### src/rtl/alu_seq_pkg.sv
// Shared definitions for the sequential ALU: control codes understood by the
// ALU and produced by the ALU controller, plus the ALU sequencer state encoding.
package alu_seq_pkg;

    localparam int CTRL_W = 4;

    localparam logic [CTRL_W-1:0] ALU_AND  = 4'b0000;
    localparam logic [CTRL_W-1:0] ALU_OR   = 4'b0001;
    localparam logic [CTRL_W-1:0] ALU_ADD  = 4'b0010;
    localparam logic [CTRL_W-1:0] ALU_SLTU = 4'b0011;
    localparam logic [CTRL_W-1:0] ALU_SLT  = 4'b0100;
    localparam logic [CTRL_W-1:0] ALU_MUL  = 4'b0101;
    localparam logic [CTRL_W-1:0] ALU_SUB  = 4'b0110;
    localparam logic [CTRL_W-1:0] ALU_BEQ  = 4'b0111;
    localparam logic [CTRL_W-1:0] ALU_SRA  = 4'b1000;
    localparam logic [CTRL_W-1:0] ALU_SRAV = 4'b1001;
    localparam logic [CTRL_W-1:0] ALU_BNE  = 4'b1010;
    localparam logic [CTRL_W-1:0] ALU_LUI  = 4'b1011;
    localparam logic [CTRL_W-1:0] ALU_SGT  = 4'b1100;

    typedef enum logic [0:0] {
        ST_IDLE = 1'b0,
        ST_MUL  = 1'b1
    } alu_state_t;

endpackage

### src/rtl/alu_seq_mul.sv
// Iterative shift-add multiplier: one partial product per clock, DATA_W clocks.
// last_o/product_o are combinational so the caller can register the final result.
module alu_seq_mul
    import alu_seq_pkg::*;
#(
    parameter int DATA_W = 32,
    parameter int SH_W   = 5
) (
    input  logic              clk_i,
    input  logic              rst_i,
    input  logic              start_i,
    input  logic [DATA_W-1:0] mcand_i,
    input  logic [DATA_W-1:0] mplier_i,
    output logic              last_o,
    output logic [DATA_W-1:0] product_o
);

    logic [DATA_W-1:0] mcand_r;
    logic [DATA_W-1:0] mplier_r;
    logic [DATA_W-1:0] acc_r;
    logic [SH_W-1:0]   count_r;
    logic              active_r;
    logic [DATA_W-1:0] acc_next_s;
    logic              last_s;

    // Partial-product accumulate for the current iteration.
    always_comb begin
        acc_next_s = acc_r;
        if (mplier_r[0]) begin
            acc_next_s = acc_r + mcand_r;
        end else begin
            acc_next_s = acc_r;
        end
    end

    assign last_s    = active_r && (count_r == {SH_W{1'b1}});
    assign last_o    = last_s;
    assign product_o = acc_next_s;

    // Operand latch and per-iteration shift/count update.
    always_ff @(posedge clk_i or negedge rst_i) begin
        if (!rst_i) begin
            mcand_r  <= {DATA_W{1'b0}};
            mplier_r <= {DATA_W{1'b0}};
            acc_r    <= {DATA_W{1'b0}};
            count_r  <= {SH_W{1'b0}};
            active_r <= 1'b0;
        end else if (start_i) begin
            mcand_r  <= mcand_i;
            mplier_r <= mplier_i;
            acc_r    <= {DATA_W{1'b0}};
            count_r  <= {SH_W{1'b0}};
            active_r <= 1'b1;
        end else if (active_r) begin
            acc_r    <= acc_next_s;
            mcand_r  <= mcand_r << 1;
            mplier_r <= mplier_r >> 1;
            count_r  <= count_r + {{(SH_W-1){1'b0}}, 1'b1};
            active_r <= !last_s;
        end else begin
            active_r <= 1'b0;
        end
    end

endmodule

### src/rtl/alu_seq.sv
// Multi-cycle ALU: single-cycle ops complete one clock after start, multiply
// runs in alu_seq_mul while busy_o holds off new requests.
module alu_seq
    import alu_seq_pkg::*;
#(
    parameter int DATA_W = 32,
    parameter int SH_W   = 5
) (
    input  logic              clk_i,
    input  logic              rst_i,
    input  logic              start_i,
    input  logic [3:0]        ctrl_i,
    input  logic [DATA_W-1:0] src1_i,
    input  logic [DATA_W-1:0] src2_i,
    input  logic [SH_W-1:0]   shamt_i,
    output logic              busy_o,
    output logic              done_o,
    output logic [DATA_W-1:0] result_o,
    output logic              zero_o
);

    alu_state_t        state_r;
    alu_state_t        state_next_s;
    logic              busy_r;
    logic              busy_next_s;
    logic              done_r;
    logic              done_next_s;
    logic [DATA_W-1:0] result_r;
    logic [DATA_W-1:0] result_next_s;
    logic              zero_r;
    logic              zero_next_s;
    logic [DATA_W-1:0] alu_res_s;
    logic              mul_start_s;
    logic              mul_last_s;
    logic [DATA_W-1:0] mul_product_s;

    // bne inverts the sense so that zero_o=1 always means "branch taken".
    function automatic logic branch_flag(input logic [3:0] code, input logic [DATA_W-1:0] res);
        if (code == ALU_BNE) begin
            return (res != {DATA_W{1'b0}});
        end else begin
            return (res == {DATA_W{1'b0}});
        end
    endfunction

    alu_seq_mul #(
        .DATA_W (DATA_W),
        .SH_W   (SH_W)
    ) u_mul (
        .clk_i     (clk_i),
        .rst_i     (rst_i),
        .start_i   (mul_start_s),
        .mcand_i   (src1_i),
        .mplier_i  (src2_i),
        .last_o    (mul_last_s),
        .product_o (mul_product_s)
    );

    // Single-cycle operation results; mul and unused codes produce zero here.
    always_comb begin
        alu_res_s = {DATA_W{1'b0}};
        case (ctrl_i)
            ALU_AND:  alu_res_s = src1_i & src2_i;
            ALU_OR:   alu_res_s = src1_i | src2_i;
            ALU_ADD:  alu_res_s = src1_i + src2_i;
            ALU_SLTU: alu_res_s = {{(DATA_W-1){1'b0}}, (src1_i < src2_i)};
            ALU_SLT:  alu_res_s = {{(DATA_W-1){1'b0}}, ($signed(src1_i) < $signed(src2_i))};
            ALU_SUB,
            ALU_BEQ,
            ALU_BNE:  alu_res_s = src1_i - src2_i;
            ALU_SRA:  alu_res_s = $signed(src2_i) >>> shamt_i;
            ALU_SRAV: alu_res_s = $signed(src2_i) >>> src1_i[SH_W-1:0];
            ALU_LUI:  alu_res_s = {src2_i[DATA_W/2-1:0], {(DATA_W/2){1'b0}}};
            ALU_SGT:  alu_res_s = {{(DATA_W-1){1'b0}}, ($signed(src1_i) > $signed(src2_i))};
            default:  alu_res_s = {DATA_W{1'b0}};
        endcase
    end

    // Sequencer next-state and next-output logic.
    always_comb begin
        state_next_s  = state_r;
        busy_next_s   = busy_r;
        done_next_s   = 1'b0;
        result_next_s = result_r;
        zero_next_s   = zero_r;
        mul_start_s   = 1'b0;
        case (state_r)
            ST_IDLE: begin
                if (start_i) begin
                    if (ctrl_i == ALU_MUL) begin
                        mul_start_s  = 1'b1;
                        state_next_s = ST_MUL;
                        busy_next_s  = 1'b1;
                    end else begin
                        done_next_s   = 1'b1;
                        result_next_s = alu_res_s;
                        zero_next_s   = branch_flag(ctrl_i, alu_res_s);
                    end
                end else begin
                    state_next_s = ST_IDLE;
                end
            end
            ST_MUL: begin
                if (mul_last_s) begin
                    state_next_s  = ST_IDLE;
                    busy_next_s   = 1'b0;
                    done_next_s   = 1'b1;
                    result_next_s = mul_product_s;
                    zero_next_s   = (mul_product_s == {DATA_W{1'b0}});
                end else begin
                    state_next_s = ST_MUL;
                end
            end
            default: begin
                state_next_s = ST_IDLE;
                busy_next_s  = 1'b0;
            end
        endcase
    end

    // State and registered output update; reset aborts any multiply in flight.
    always_ff @(posedge clk_i or negedge rst_i) begin
        if (!rst_i) begin
            state_r  <= ST_IDLE;
            busy_r   <= 1'b0;
            done_r   <= 1'b0;
            result_r <= {DATA_W{1'b0}};
            zero_r   <= 1'b0;
        end else begin
            state_r  <= state_next_s;
            busy_r   <= busy_next_s;
            done_r   <= done_next_s;
            result_r <= result_next_s;
            zero_r   <= zero_next_s;
        end
    end

    assign busy_o   = busy_r;
    assign done_o   = done_r;
    assign result_o = result_r;
    assign zero_o   = zero_r;

endmodule

### config.mk
export PLATFORM = asap7
export DESIGN_NAME = alu_seq
export DESIGN_NICKNAME = d
export VERILOG_FILES = /design/src/rtl/alu_seq_pkg.sv /design/src/rtl/alu_seq_mul.sv /design/src/rtl/alu_seq.sv
export SDC_FILE = /design/constraint.sdc
export NUM_CORES = 1
export LEC_CHECK = 0
export ABC_AREA = 1
export BUFFER_PORTS_ARGS = -buffer_cell BUFx2_ASAP7_75t_R
export CORE_ASPECT_RATIO = 1.4
export CORE_MARGIN = 2
export CORE_UTILIZATION = 23
export CORNER = WC
export DETAILED_ROUTE_END_ITERATION = 12
export GPL_ROUTABILITY_DRIVEN = 0
export PLACE_DENSITY = 0.46
export SETUP_SLACK_MARGIN = 30.0
export SLEW_MARGIN = 20
export SYNTH_ARGS = -nofsm -noshare
export SYNTH_HDL_FRONTEND = slang
export SYNTH_SLANG_ARGS = --single-unit
### constraint.sdc
# times in ps, capacitances in fF
create_clock -name clk_i -period 1591 [get_ports clk_i]
set_input_delay 0 -clock clk_i [delete_from_list [all_inputs] [get_ports clk_i]]
set_output_delay 0 -clock clk_i [all_outputs]
set_load 2 [all_outputs]
Yosys cells after proc, flatten, opt, wreduce, memory -nomap -nowiden
Index checks and enable logic that the tools add are counted.
- register bits: 138
- latch bits: 0
- bits in writable memories: 0
- ROM bits: 0
- input bits: 76
- output and inout bits: 35
- logic and storage cells: 83
- memories: 0
- $add $sub $neg: 4
- multiply operators: 0
- divide/modulo/power cells: 0
- order comparisons: 3
- eq/ne operators: 17
- shifts and indexed selects: 2
- mux-type cells: 34
- bitwise gates (word level): 3
- reduce and logical (&&, ||, !) cells: 10
- operators by type and width (operator ; number):
    $mux W32 ; 10
    $pmux W32 S10 ; 1
    $add A32 B32 Y32 ; 2
    $logic_not A32 Y1 ; 2
    $lt A32 B32 Y1 ; 2
    $pmux W32 S2 ; 1
    $sshr A32 B5 Y32 ; 2
    $and A32 B32 Y32 ; 1
    $gt A32 B32 Y1 ; 1
    $or A32 B32 Y32 ; 1
    $reduce_bool A32 Y1 ; 1
    $sub A32 B32 Y32 ; 1
    $eq A4 B4 Y1 const B ; 5
    $eq A4 B3 Y1 const B ; 4
    $mux W1 ; 16
    $mux W5 ; 2
    $eq A4 B2 Y1 const B ; 2
    $pmux W1 S2 ; 4
    $ne A2 B2 Y1 const B ; 3
    $reduce_and A3 Y1 ; 2
    $add A5 B1 Y5 const B ; 1
    $eq A5 B5 Y1 const B ; 1
    $eq A4 B1 Y1 const B ; 1
    $logic_not A4 Y1 ; 1
    other kinds (6) ; 6

Depth between registers and ports, before layout
Gate-level depths: netlist of run 1.
- depth in word-level cells: 8
- depth in mapped cells: 25
- gate-level depth less buffers: 24

Modules after synthesis
From an unflattened synthesis of run 1, not the netlist that was laid out.
- cells, all modules: 2849
- area, all modules: 314.491 um^2
- modules (own cells, without submodules) (module ; times used ; cells an instance ; area an instance (um^2) ; sequential area each (um^2)):
    alu_seq ; 1 ; 1832 ; 187.499 ; 13.647
    alu_seq_mul ; 1 ; 1017 ; 126.992 ; 38.666

Worst setup path before layout of run 1
OpenSTA, ideal clock, no wires.
- kind: register to register
- from: register u_mul.mcand_r[0]
- to: register zero_r (netlist: zero_o)
- setup time: 36.9 ps
- data arrival time: 647.1 ps
- data required time: 1554.1 ps
- setup slack: 907.0 ps
- cell stages (with the launch flop): 21
- buffers on the path: 0
- period minus slack after synthesis: 684.0 ps
- path through: DFFASRHQNx1 -> NOR2x1 -> FAx1 -> INVx1 -> NAND2x1 -> AOI21x1 -> AOI21x1 -> OAI21x1 -> INVx1 -> NOR2x1 -> INVx1 -> NAND2x1 -> NAND2x1 -> NAND2x1 -> AO21x1 -> AO21x1 -> XOR2x2 -> OAI21x1 -> NOR3x1 -> AOI21x1 -> AOI21x1
- longest elaborated chain between the ends: 5
- ends and longest elaborated chain (what ; line ; RTL):
    start, declared ; alu_seq_mul.sv:18 ; logic [DATA_W-1:0] mcand_r;
    start signal, assigned ; alu_seq_mul.sv:43 ; mcand_r <= {DATA_W{1'b0}};
    start signal, assigned ; alu_seq_mul.sv:49 ; mcand_r <= mcand_i;
    start signal, assigned ; alu_seq_mul.sv:56 ; mcand_r <= mcand_r << 1;
    $add A32 B32 Y32 ; alu_seq_mul.sv:30 ; acc_next_s = acc_r + mcand_r;
    $mux W32 ; alu_seq_mul.sv:29 ; if (mplier_r[0]) begin
    $logic_not A32 Y1 ; alu_seq.sv:109 ; zero_next_s = (mul_product_s == {DATA_W{1'b0}});
    $mux W1 ; alu_seq.sv:104 ; if (mul_last_s) begin
    $pmux W1 S2 ; alu_seq.sv:87 ; case (state_r)
    end signal, assigned ; alu_seq.sv:134 ; zero_r <= zero_next_s;
    end, declared ; alu_seq.sv:30 ; logic zero_r;
No other way between the ends. The select of a mux whose other input is x is not followed.
A chain may end at the register's enable or synchronous reset.

Worst setup path in the final report of run 1
- from: input ctrl_i[1]
- to: register zero_r (netlist: zero_o)
- longest elaborated chain between the ends: 8
- elaborated cells between the ends (all ways): 23
- classes of those cells: eq/ne (13); mux (5); reduce/logical (5)
- ends and longest elaborated chain (what ; line ; RTL):
    start, declared ; alu_seq.sv:12 ; input logic [3:0] ctrl_i,
    $eq A4 B4 Y1 or $eq A4 B3 Y1 (tied branches) ; alu_seq.sv:39, alu_seq.sv:62 ;
    $reduce_or A3 Y1 ; alu_seq.sv:62 ; case (ctrl_i)
    $pmux W32 S10 ; alu_seq.sv:62 ;
    $logic_not A32 Y1 or $reduce_bool A32 Y1 (tied branches) ; alu_seq.sv:42, alu_seq.sv:40 ;
    $mux W1 ; alu_seq.sv:39 ; if (code == ALU_BNE) begin
    $mux W1 ; alu_seq.sv:90 ; if (ctrl_i == ALU_MUL) begin
    $mux W1 ; alu_seq.sv:89 ; if (start_i) begin
    $pmux W1 S2 ; alu_seq.sv:87 ;
Parallel ways exist; a longest one is shown, timed or not. The select of a mux whose other input is x is not followed.

==> impl_metrics.tcl, run 1 <==
set metrics [dict create \
    outcome "completed" \
    netlist_area_sq_um 272 \
    seqPwrFrac 0.231 \
    cp-start-kind "input port" \
    syn_to_final_growth_pct 13.1 \
    rr_worst_depth 20 \
    min_path_cells 5 \
    finalNetCount 2830 \
    vias_per_cell 7.46 \
    die_h_um 44.7 \
    p_sw_w 0.000273 \
    die_area_sq_mm 0.00148 \
    drt_first_pass_iters 4 \
    hold_viol_final 0 \
    cts-root-buf "BUFx8" \
    clk_path_buf_depth 2 \
    intPower_w 0.000324 \
    drc 0 \
    irDropWorstVdd_uv 936 \
    worstPathMaxFanout 18 \
    grt_usage 0.0792 \
    finalMaxSlewViolations 0 \
    grt_max_degree 86 \
    placementRows 150 \
    post-route-cell-area_sq_um 308 \
    clk_pin_slew_ps 19 \
    critPathKind "in -> reg" \
    grt_pass1_vias 20400 \
    drtIter0Drc 396 \
    rsz0062_at_grt "false" \
    setup_tns_ps 0 \
    cts_sinks 138 \
    syn_inst 2434 \
    relSlewSlack 0.238 \
    async_flop_share 1.00 \
    multi_input_area_sq_um 190 \
    fin_crit_ps 869 \
    cp-end-kind "flip-flop" \
    numCtsBuffers 17 \
    grt_pass1_wl_mm 14.0 \
    tightest_slew_ps 244 \
    comb_power_share 0.596 \
    drive_gt1_frac 0.247 \
    drtAntennaViolNets 0 \
    fill_cells 5810 \
    wl_mm 10.0 \
    worstPathArrival_ps 939 \
    grt_overflow 0 \
    clock.fmax_ghz 1.15 \
    htreeDepth 4 \
    min_period_over_period 0.546 \
    io_pins 111 \
    leakagePower_nw 3110 \
    insertion_delay_ps 123 \
    syn_avg_cell_area_sq_um 0.112 \
    hpwlAfterDp_mm 8.22 \
    ys_warn_count 1 \
    pwr-share-clk 0.173 \
    cts_tree "done" \
    cp.required_ps 1661 \
    cts_setup_buffers 0 \
    final_cell_mix "INVx1 (386), BUFx2 (279), OAI21x1 (251)" \
    core_area_sq_mm 0.00117 \
    dpl_cell_area_sq_um 288 \
    powerDensity_mw_per_mm2 1950 \
    max_cap_violations 0 \
    port_buffers 110 \
    diodes 0 \
    ys_seq_area_frac 0.192 \
    hp-class "in -> reg" \
    layout_commonest_cell "INVx1" \
    swShare 0.455 \
    initial_utilization 0.232 \
    setup_viol 0 \
    fp.dieW_um 33.1 \
    synthFlopType "DFFASRHQNx1" \
    synth.distinct_cells 44 \
    vias 23400 \
    skew_ps 17.0 \
    cts_hold_buf 149 \
    ys_ff_latch 138 \
    wire_per_inst_um 3.20 \
    regArea_sq_um 52.3 \
]
## power by group through the flow
stage	sequential (W)	combinational, W	clock, W
2_1_floorplan	0.000136	0.000288	0
3_3_place_gp	0.000140	0.000349	0
3_5_place_dp	0.000140	0.000350	0
4_1_cts	0.000139	0.000357	0.000106
5_1_grt	0.000141	0.000377	0.000108
6_report	0.000139	0.000358	0.000104
## flip-flops by register name, summed over array words and instances (netlist names)
name / cells
busy_o: 1
result_o: 32
zero_o: 1
u_mul.acc_r: 32
u_mul.mcand_r: 32
u_mul.mplier_r: 32
state_r: 1
done_o: 1
u_mul.active_r: 1
u_mul.count_r: 5
## worst max-delay path: stages
cell,delay [ps]
BUFx2,45
NOR2x1,93
NAND3x1,42
BUFx2,90
NAND2x2,82
BUFx2,105
NOR2x1,51
OAI21x1,32
AOI21x1,35
OAI21x1,27
AOI21x1,28
OAI21x1,29
NAND2x2,31
NOR2x1,27
NAND2x1,22
NOR2x1,20
NAND2x1,27
NOR3x1,28
NAND3x1,34
INVx2,18
NAND2x1,19
NAND2x1,19
AOI21x1,18
## worst paths after layout
path / startpoint / slack, ps / to
max: ctrl_i[1] / 722 / zero_o
max in group asynchronous: rst_i / 1484 / u_mul.acc_r[26]
max reg2reg: u_mul.mcand_r[0] / 799 / zero_o
min: src1_i[30] / 4 / u_mul.mcand_r[30]
min in group asynchronous: rst_i / 24 / u_mul.acc_r[5]
min reg2reg: result_o[25] / 83 / result_o[25]
## synthesized netlist by cell type, types with 3 or more instances
master,instances,area [sq um]
AND2x2,95,8.31
AND3x1,69,6.04
AO21x1,175,15.3
AO221x1,41,5.98
AO22x1,47,6.17
AO32x1,41,4.78
AOI211x1,5,0.875
AOI21x1,242,28.2
AOI221x1,5,1.02
AOI22x1,4,0.583
BUFx12f,3,0.787
BUFx2,96,7.00
BUFx3,14,1.22
BUFx4,3,0.306
BUFx4f,5,0.583
BUFx5,3,0.350
BUFx6f,8,1.17
DFFASRHQNx1,138,52.3
FAx1,3,0.612
INVx1,391,17.1
INVx2,10,0.583
MAJx2,26,3.41
NAND2x1,207,18.1
NAND2x2,8,1.17
NAND3x1,27,4.33
NOR2x1,250,21.9
NOR3x1,20,3.21
OA211x2,5,0.583
OA21x2,78,7.96
OAI21x1,251,29.3
OAI22x1,9,1.31
OR2x2,18,1.57
OR3x1,19,1.66
XNOR2x2,28,4.49
XOR2x2,77,12.3
## cell families after synthesis
group,synth area share
AO/OA/AOI/OAI,0.376
buffers and inverters,0.108
other,0.000161
AND/OR/NAND/NOR,0.248
XOR/XNOR,0.0619
adder cells (fa/ha/maj),0.0148
flip-flops,0.192
## metal layers
layer	wire, um	global-route usage
M2	3860	0.172
M3	5380	0.179
M4	596	0.0137
M5	211	0.0144
M6	0	0
M7	0	0
## stage by stage
| step | hold WS, ps | setup slack [ps] | total power (W) | util | std cells |
|---|---|---|---|---|---|
| after global placement | 28.1 | 636 | 0.000490 | 0.245 | 2953 |
| after detailed placement | 27.6 | 630 | 0.000490 | 0.245 | 2953 |
| after floorplan | -28.2 | 907 | 0.000424 | - | 2571 |
| after CTS | 1.76 | 746 | 0.000602 | 0.261 | 3133 |
| final | 4.39 | 722 | 0.000600 | 0.262 | 3139 |
| after global routing | 2.41 | 708 | 0.000627 | 0.262 | 3139 |
## final cells by class
class,count,area share
Tie cell,138,0.0196
Inverter,403,0.0585
Clock buffer,20,0.0187
Tap cell,376,0.0356
Timing Repair Buffer,293,0.0732
Sequential cell,138,0.170
Clock inverter,11,0.00540
Multi-Input combinational cell,1760,0.619
(Power assumes the default switching activity.)
==> run 2: changes to the inputs <==
PLACE_DENSITY = 0.48   (was 0.46)
clock period = 760 ps   (was 1591 ps; I/O delays follow)
==> run 2 against run 1 <==
Setup slack worse by 670 ps. Hold slack better by 0.23 ps. Critical path depth shrank 5. Critical path type is now reg -> reg. Largest cell class unchanged. Largest power group unchanged. Highest routed layer unchanged.
==> impl_metrics.tcl, run 2 (synthesis results as in run 1) <==
set metrics [dict create \
    worstPathMaxFanout 4 \
    tightest_slew_ps 237 \
    powerDensity_mw_per_mm2 4040 \
    irDropWorstVdd_uv 2390 \
    finalNetCount 2911 \
    cts_tree "done" \
    clk_path_buf_depth 2 \
    htreeDepth 4 \
    numCtsBuffers 17 \
    critPathKind "reg -> reg" \
    wl_m4_um 718 \
    insertion_delay_ps 121 \
    fin_cells 3219 \
    drtIter0Drc 391 \
    leakagePower_nw 3210 \
    fp.dieW_um 33.1 \
    setup_tns_ps 0 \
    syn_to_final_growth_pct 15.1 \
    cp-end-kind "flip-flop" \
    max_cap_violations 0 \
    cp.required_ps 861 \
    grt_pass1_wl_mm 14.0 \
    p_sw_w 0.000576 \
    intPower_w 0.000687 \
    clock.fmax_ghz 1.42 \
    finalMaxSlewViolations 0 \
    r2r-end "zero_o" \
    whs_ps 4.63 \
    drc 0 \
    cts_sinks 138 \
    wl_m2_mm 3.74 \
    fin_crit_ps 706 \
    skew_ps 13.4 \
    layout_commonest_cell "INVx1" \
    drt_first_pass_iters 4 \
    rsz0062_at_grt "false" \
    initial_utilization 0.232 \
    seqPwrFrac 0.226 \
    multi_input_area_sq_um 191 \
    min_period_over_period 0.929 \
    worstPathArrival_ps 806 \
    cts-root-buf "BUFx8" \
    hold_viol_final 0 \
    fill_cells 5855 \
    wl_mm 9.99 \
    grt_usage 0.0791 \
    grt_max_degree 73 \
    dp_cells 3058 \
    cp-start-kind "flip-flop" \
    drive_gt1_frac 0.270 \
    placementRows 150 \
    vias_per_cell 7.35 \
    drtAntennaViolNets 0 \
    diodes 0 \
    m3WireLength_mm 5.33 \
    r2r-start "u_mul.acc_r[5]" \
    final_cell_mix "INVx1 (382), BUFx2 (347), OAI21x1 (251)" \
    die_area_sq_mm 0.00148 \
    clk_pin_slew_ps 19 \
    r2r_setup_slack_ps 54 \
    port_buffers 110 \
    hp-class "in -> async" \
    grt_overflow 0 \
    vias 23700 \
    die_h_um 44.7 \
    outcome "completed" \
    grt_pass1_vias 20800 \
    relSlewSlack 0.258 \
    core_area_sq_mm 0.00117 \
    wire_per_inst_um 3.10 \
    setup_viol 0 \
    pwr-share-clk 0.172 \
    regArea_sq_um 52.3 \
    rr_worst_depth 18 \
    comb_power_share 0.601 \
    swShare 0.455 \
    hpwlAfterDp_mm 8.45 \
    io_pins 111 \
]
-- run 2: cell count changes in the layout (fill, tap and decap cells not counted), sizes merged --
cell     change
CKINVDC      -3
INV          +3
BUF         +80
-- run 2: how the worst max path moves through the flow --
stage,startpoint,endpoint,slack (ps),cells past startpoint
after CTS,u_mul.mcand_r[1],zero_o,34,20
after floorplan,u_mul.mcand_r[0],zero_o,76,20
after detailed placement,ctrl_i[1],zero_o,5,23
after global routing,u_mul.mcand_r[1],zero_o,31,20
final,u_mul.acc_r[5],zero_o,54,18
after global placement,ctrl_i[1],zero_o,4,23
-- run 2: cell type report --
class / instances / area share
multi-input combinational: 1760 / 0.608
tie: 138 / 0.0193
clock inverter: 11 / 0.00349
inverter: 403 / 0.0576
tap: 376 / 0.0350
timing repair buffer: 374 / 0.0912
sequential: 138 / 0.167
clock buffer: 19 / 0.0182
-- run 2: stage by stage --
step	power, W	util	instance area, sq um	setup slack, ps
floorplan	0.000885	-	278	76.0
global placement	0.00104	0.253	297	4.05
detailed placement	0.00104	0.253	297	5.23
CTS	0.00127	0.266	312	34.1
global route	0.00132	0.267	313	30.7
finish	0.00127	0.267	313	54.2
-- run 2: critical path, cell delays in order, from the launching register on --
cell and delay (ps):
DFFASRHQNx1 105, XNOR2x2 71, INVx1 30, AND2x2 39
AOI21x1 19, OAI21x1 25, BUFx2 37, AO21x1 37
AOI21x1 31, INVx2 22, AOI21x1 18, XOR2x2 52
AOI21x1 21, NAND2x1 31, NOR2x1 32, NAND3x1 32
NOR3x1 26, AOI21x1 30, AOI21x1 25
-- run 2: layer usage --
| layer | track usage | share of wire | vias to the layer above |
|---|---|---|---|
| M7 | 0 | 0 | - |
| M6 | 0 | 0 | 0 |
| M5 | 0.0137 | 0.020 | 0 |
| M4 | 0.0143 | 0.072 | 102 |
| M3 | 0.178 | 0.53 | 1157 |
| M2 | 0.172 | 0.37 | 13700 |
| M1 | - | - | 8748 |
-- run 2: what timing repair did --
| item | 4_1_cts | 5_1_grt |
|---|---|---|
| setup buffers | 2 | 15 |
| endpoints found under the setup margin | 2 | 2 |
| pin swaps | 1 | 3 |
| hold buffers | 114 | 0 |
| hold endpoints to repair | 146 | 0 |
-- run 2: power by group through the flow --
| stage | combinational [W] | sequential, W | clock, W |
|---|---|---|---|
| 4_1_cts | 0.000759 | 0.000289 | 0.000222 |
| 3_5_place_dp | 0.000748 | 0.000291 | 0 |
| 3_3_place_gp | 0.000747 | 0.000291 | 0 |
| 2_1_floorplan | 0.000601 | 0.000284 | 0 |
| 6_report | 0.000761 | 0.000287 | 0.000218 |
| 5_1_grt | 0.000802 | 0.000292 | 0.000227 |
==> run 3: changes to the inputs <==
PLACE_DENSITY = not set   (was 0.48)
PLACE_DENSITY_LB_ADDON = 0.25   (was not set)
==> run 3 against run 2 <==
Combinational power hardly changed. Maximum frequency down 0.88%. Non-clock buffer count is 15 higher. Via count is essentially flat. Global-route usage increased by 0.13 points. Core utilization increased by 0.13 points. Final cell count grew 0.53%. Hold slack lost 2.8 ps. Routed wire length is 1.8% higher. Critical path depth is the same. Clock skew rose by 1.0 ps. Setup slack worse by 6.3 ps. Highest routed layer unchanged.
==> impl_metrics.tcl, run 3 (synthesis results as in run 1) <==
set metrics [dict create \
    outcome "completed" \
    cp-end-kind "flip-flop" \
    drive_gt1_frac 0.273 \
    finalMaxSlewViolations 0 \
    die_area_sq_mm 0.00148 \
    min_path_cells 5 \
    cts_tree "done" \
    finalNetCount 2926 \
    hpwlAfterDp_mm 8.59 \
    drc 0 \
    grt_usage 0.0804 \
    layout_commonest_cell "INVx1" \
    wl_mm 10.2 \
    placementRows 150 \
    cp-start-kind "flip-flop" \
    fp.dieW_um 33.1 \
    clk_pin_slew_ps 20 \
    setup_viol 0 \
    powerDensity_mw_per_mm2 4050 \
    power_w 0.00127 \
    clk_path_buf_depth 2 \
    cts-root-buf "BUFx8" \
    rr_worst_depth 18 \
    grt_pass1_wl_mm 14.1 \
    setup_tns_ps 0 \
    tightest_slew_ps 253 \
    drt_first_pass_iters 4 \
    wire_per_inst_um 3.14 \
    drtAntennaViolNets 0 \
    initial_utilization 0.232 \
    r2r_setup_slack_ps 48 \
    worstPathMaxFanout 4 \
    cts_sinks 138 \
    clock.fmax_ghz 1.40 \
    dpl_cell_area_sq_um 297 \
    vias_per_cell 7.32 \
    post-route-cell-area_sq_um 315 \
    rsz0062_at_grt "true" \
    relSlewSlack 0.211 \
    grt_pass1_vias 20600 \
    insertion_delay_ps 122 \
    whs_ps 1.81 \
    r2r-start "u_mul.mcand_r[16]" \
    leakagePower_nw 3230 \
    hp-class "in -> reg" \
    irDropWorstVdd_uv 2110 \
    die_h_um 44.7 \
    final_cell_mix "INVx1 (384), BUFx2 (362), OAI21x1 (251)" \
    core_area_sq_mm 0.00117 \
    cp.required_ps 842 \
    grt_overflow 0 \
    max_cap_violations 0 \
    port_buffers 110 \
    fin_crit_ps 712 \
    min_period_over_period 0.937 \
    vias 23700 \
    worstPathArrival_ps 794 \
    io_pins 111 \
    fill_cells 5869 \
    r2r-end "zero_o" \
    grt_max_degree 73 \
    whs_endpoint "u_mul.mcand_r[30]" \
    syn_to_final_growth_pct 15.7 \
    htreeDepth 4 \
    worstHoldStart "src1_i[30]" \
    diodes 0 \
    drtIter0Drc 320 \
    numCtsBuffers 17 \
    critPathKind "reg -> reg" \
    skew_ps 14.4 \
    hold_viol_final 0 \
]
==> run 3: worst max-delay path by stage <==
stage                 startpoint      to  slack, ps  cells past startpoint
4_1_cts         u_mul.mcand_r[1]  zero_o         32                     20
3_3_place_gp           ctrl_i[2]  zero_o         10                     22
3_5_place_dp           ctrl_i[1]  zero_o         10                     22
5_1_grt         u_mul.mcand_r[0]  zero_o         17                     19
2_1_floorplan   u_mul.mcand_r[0]  zero_o         76                     20
6_report       u_mul.mcand_r[16]  zero_o         48                     18
==> run 3: cell type report <==
type | instances | area, sq um | area share
tap | 376 | 11.0 | 0.0348
tie | 138 | 6.04 | 0.0192
sequential | 138 | 52.3 | 0.166
clock inverter | 13 | 1.74 | 0.00551
clock buffer | 19 | 5.69 | 0.0181
timing repair buffer | 389 | 29.5 | 0.0937
inverter | 403 | 18.0 | 0.0572
multi-input combinational | 1760 | 191 | 0.605
==> run 3: power by group <==
group | switching (W) | leakage, nW | internal [W]
sequential | 0.0000484 | 285 | 0.000238
clock | 0.0000884 | 147 | 0.000134
combinational | 0.000446 | 2800 | 0.000315
==> run 3: per-stage QoR <==
step	instances	utilization	worst slack (ps)
2_1_floorplan	2571	-	76.0
3_3_place_gp	3069	0.253	10.1
3_5_place_dp	3069	0.253	9.63
4_1_cts	3232	0.268	31.9
5_1_grt	3236	0.268	17.4
6_report	3236	0.268	47.9
==> run 3: repair_timing <==
item	CTS	global route
hold endpoints to repair	198	0
setup buffers	1	4
hold buffers	130	0
setup endpoints to repair	2	2
pin swaps	0	3
==> run 3: metal layers <==
metal	routed length, um	global-route usage
M2	3860	0.174
M3	5580	0.186
M4	626	0.0146
M5	102	0.00939
M6	0	0
M7	0	0
==> run 3: worst max-delay path, cell delays in order, from the launching register on <==
cell and delay, ps:
DFFASRHQNx1 104, XNOR2x2 63, NOR2x1 37, NAND2x1 28, INVx1 21, AND2x2 42, NAND2x1 33, NAND2x1 27
INVx1 29, NAND2x1 25, NAND2x1 29, NAND2x1 17, AO21x1 39, AO21x1 37, XOR2x2 49, OAI21x1 24
NOR3x1 28, AOI21x1 19, AOI21x1 22
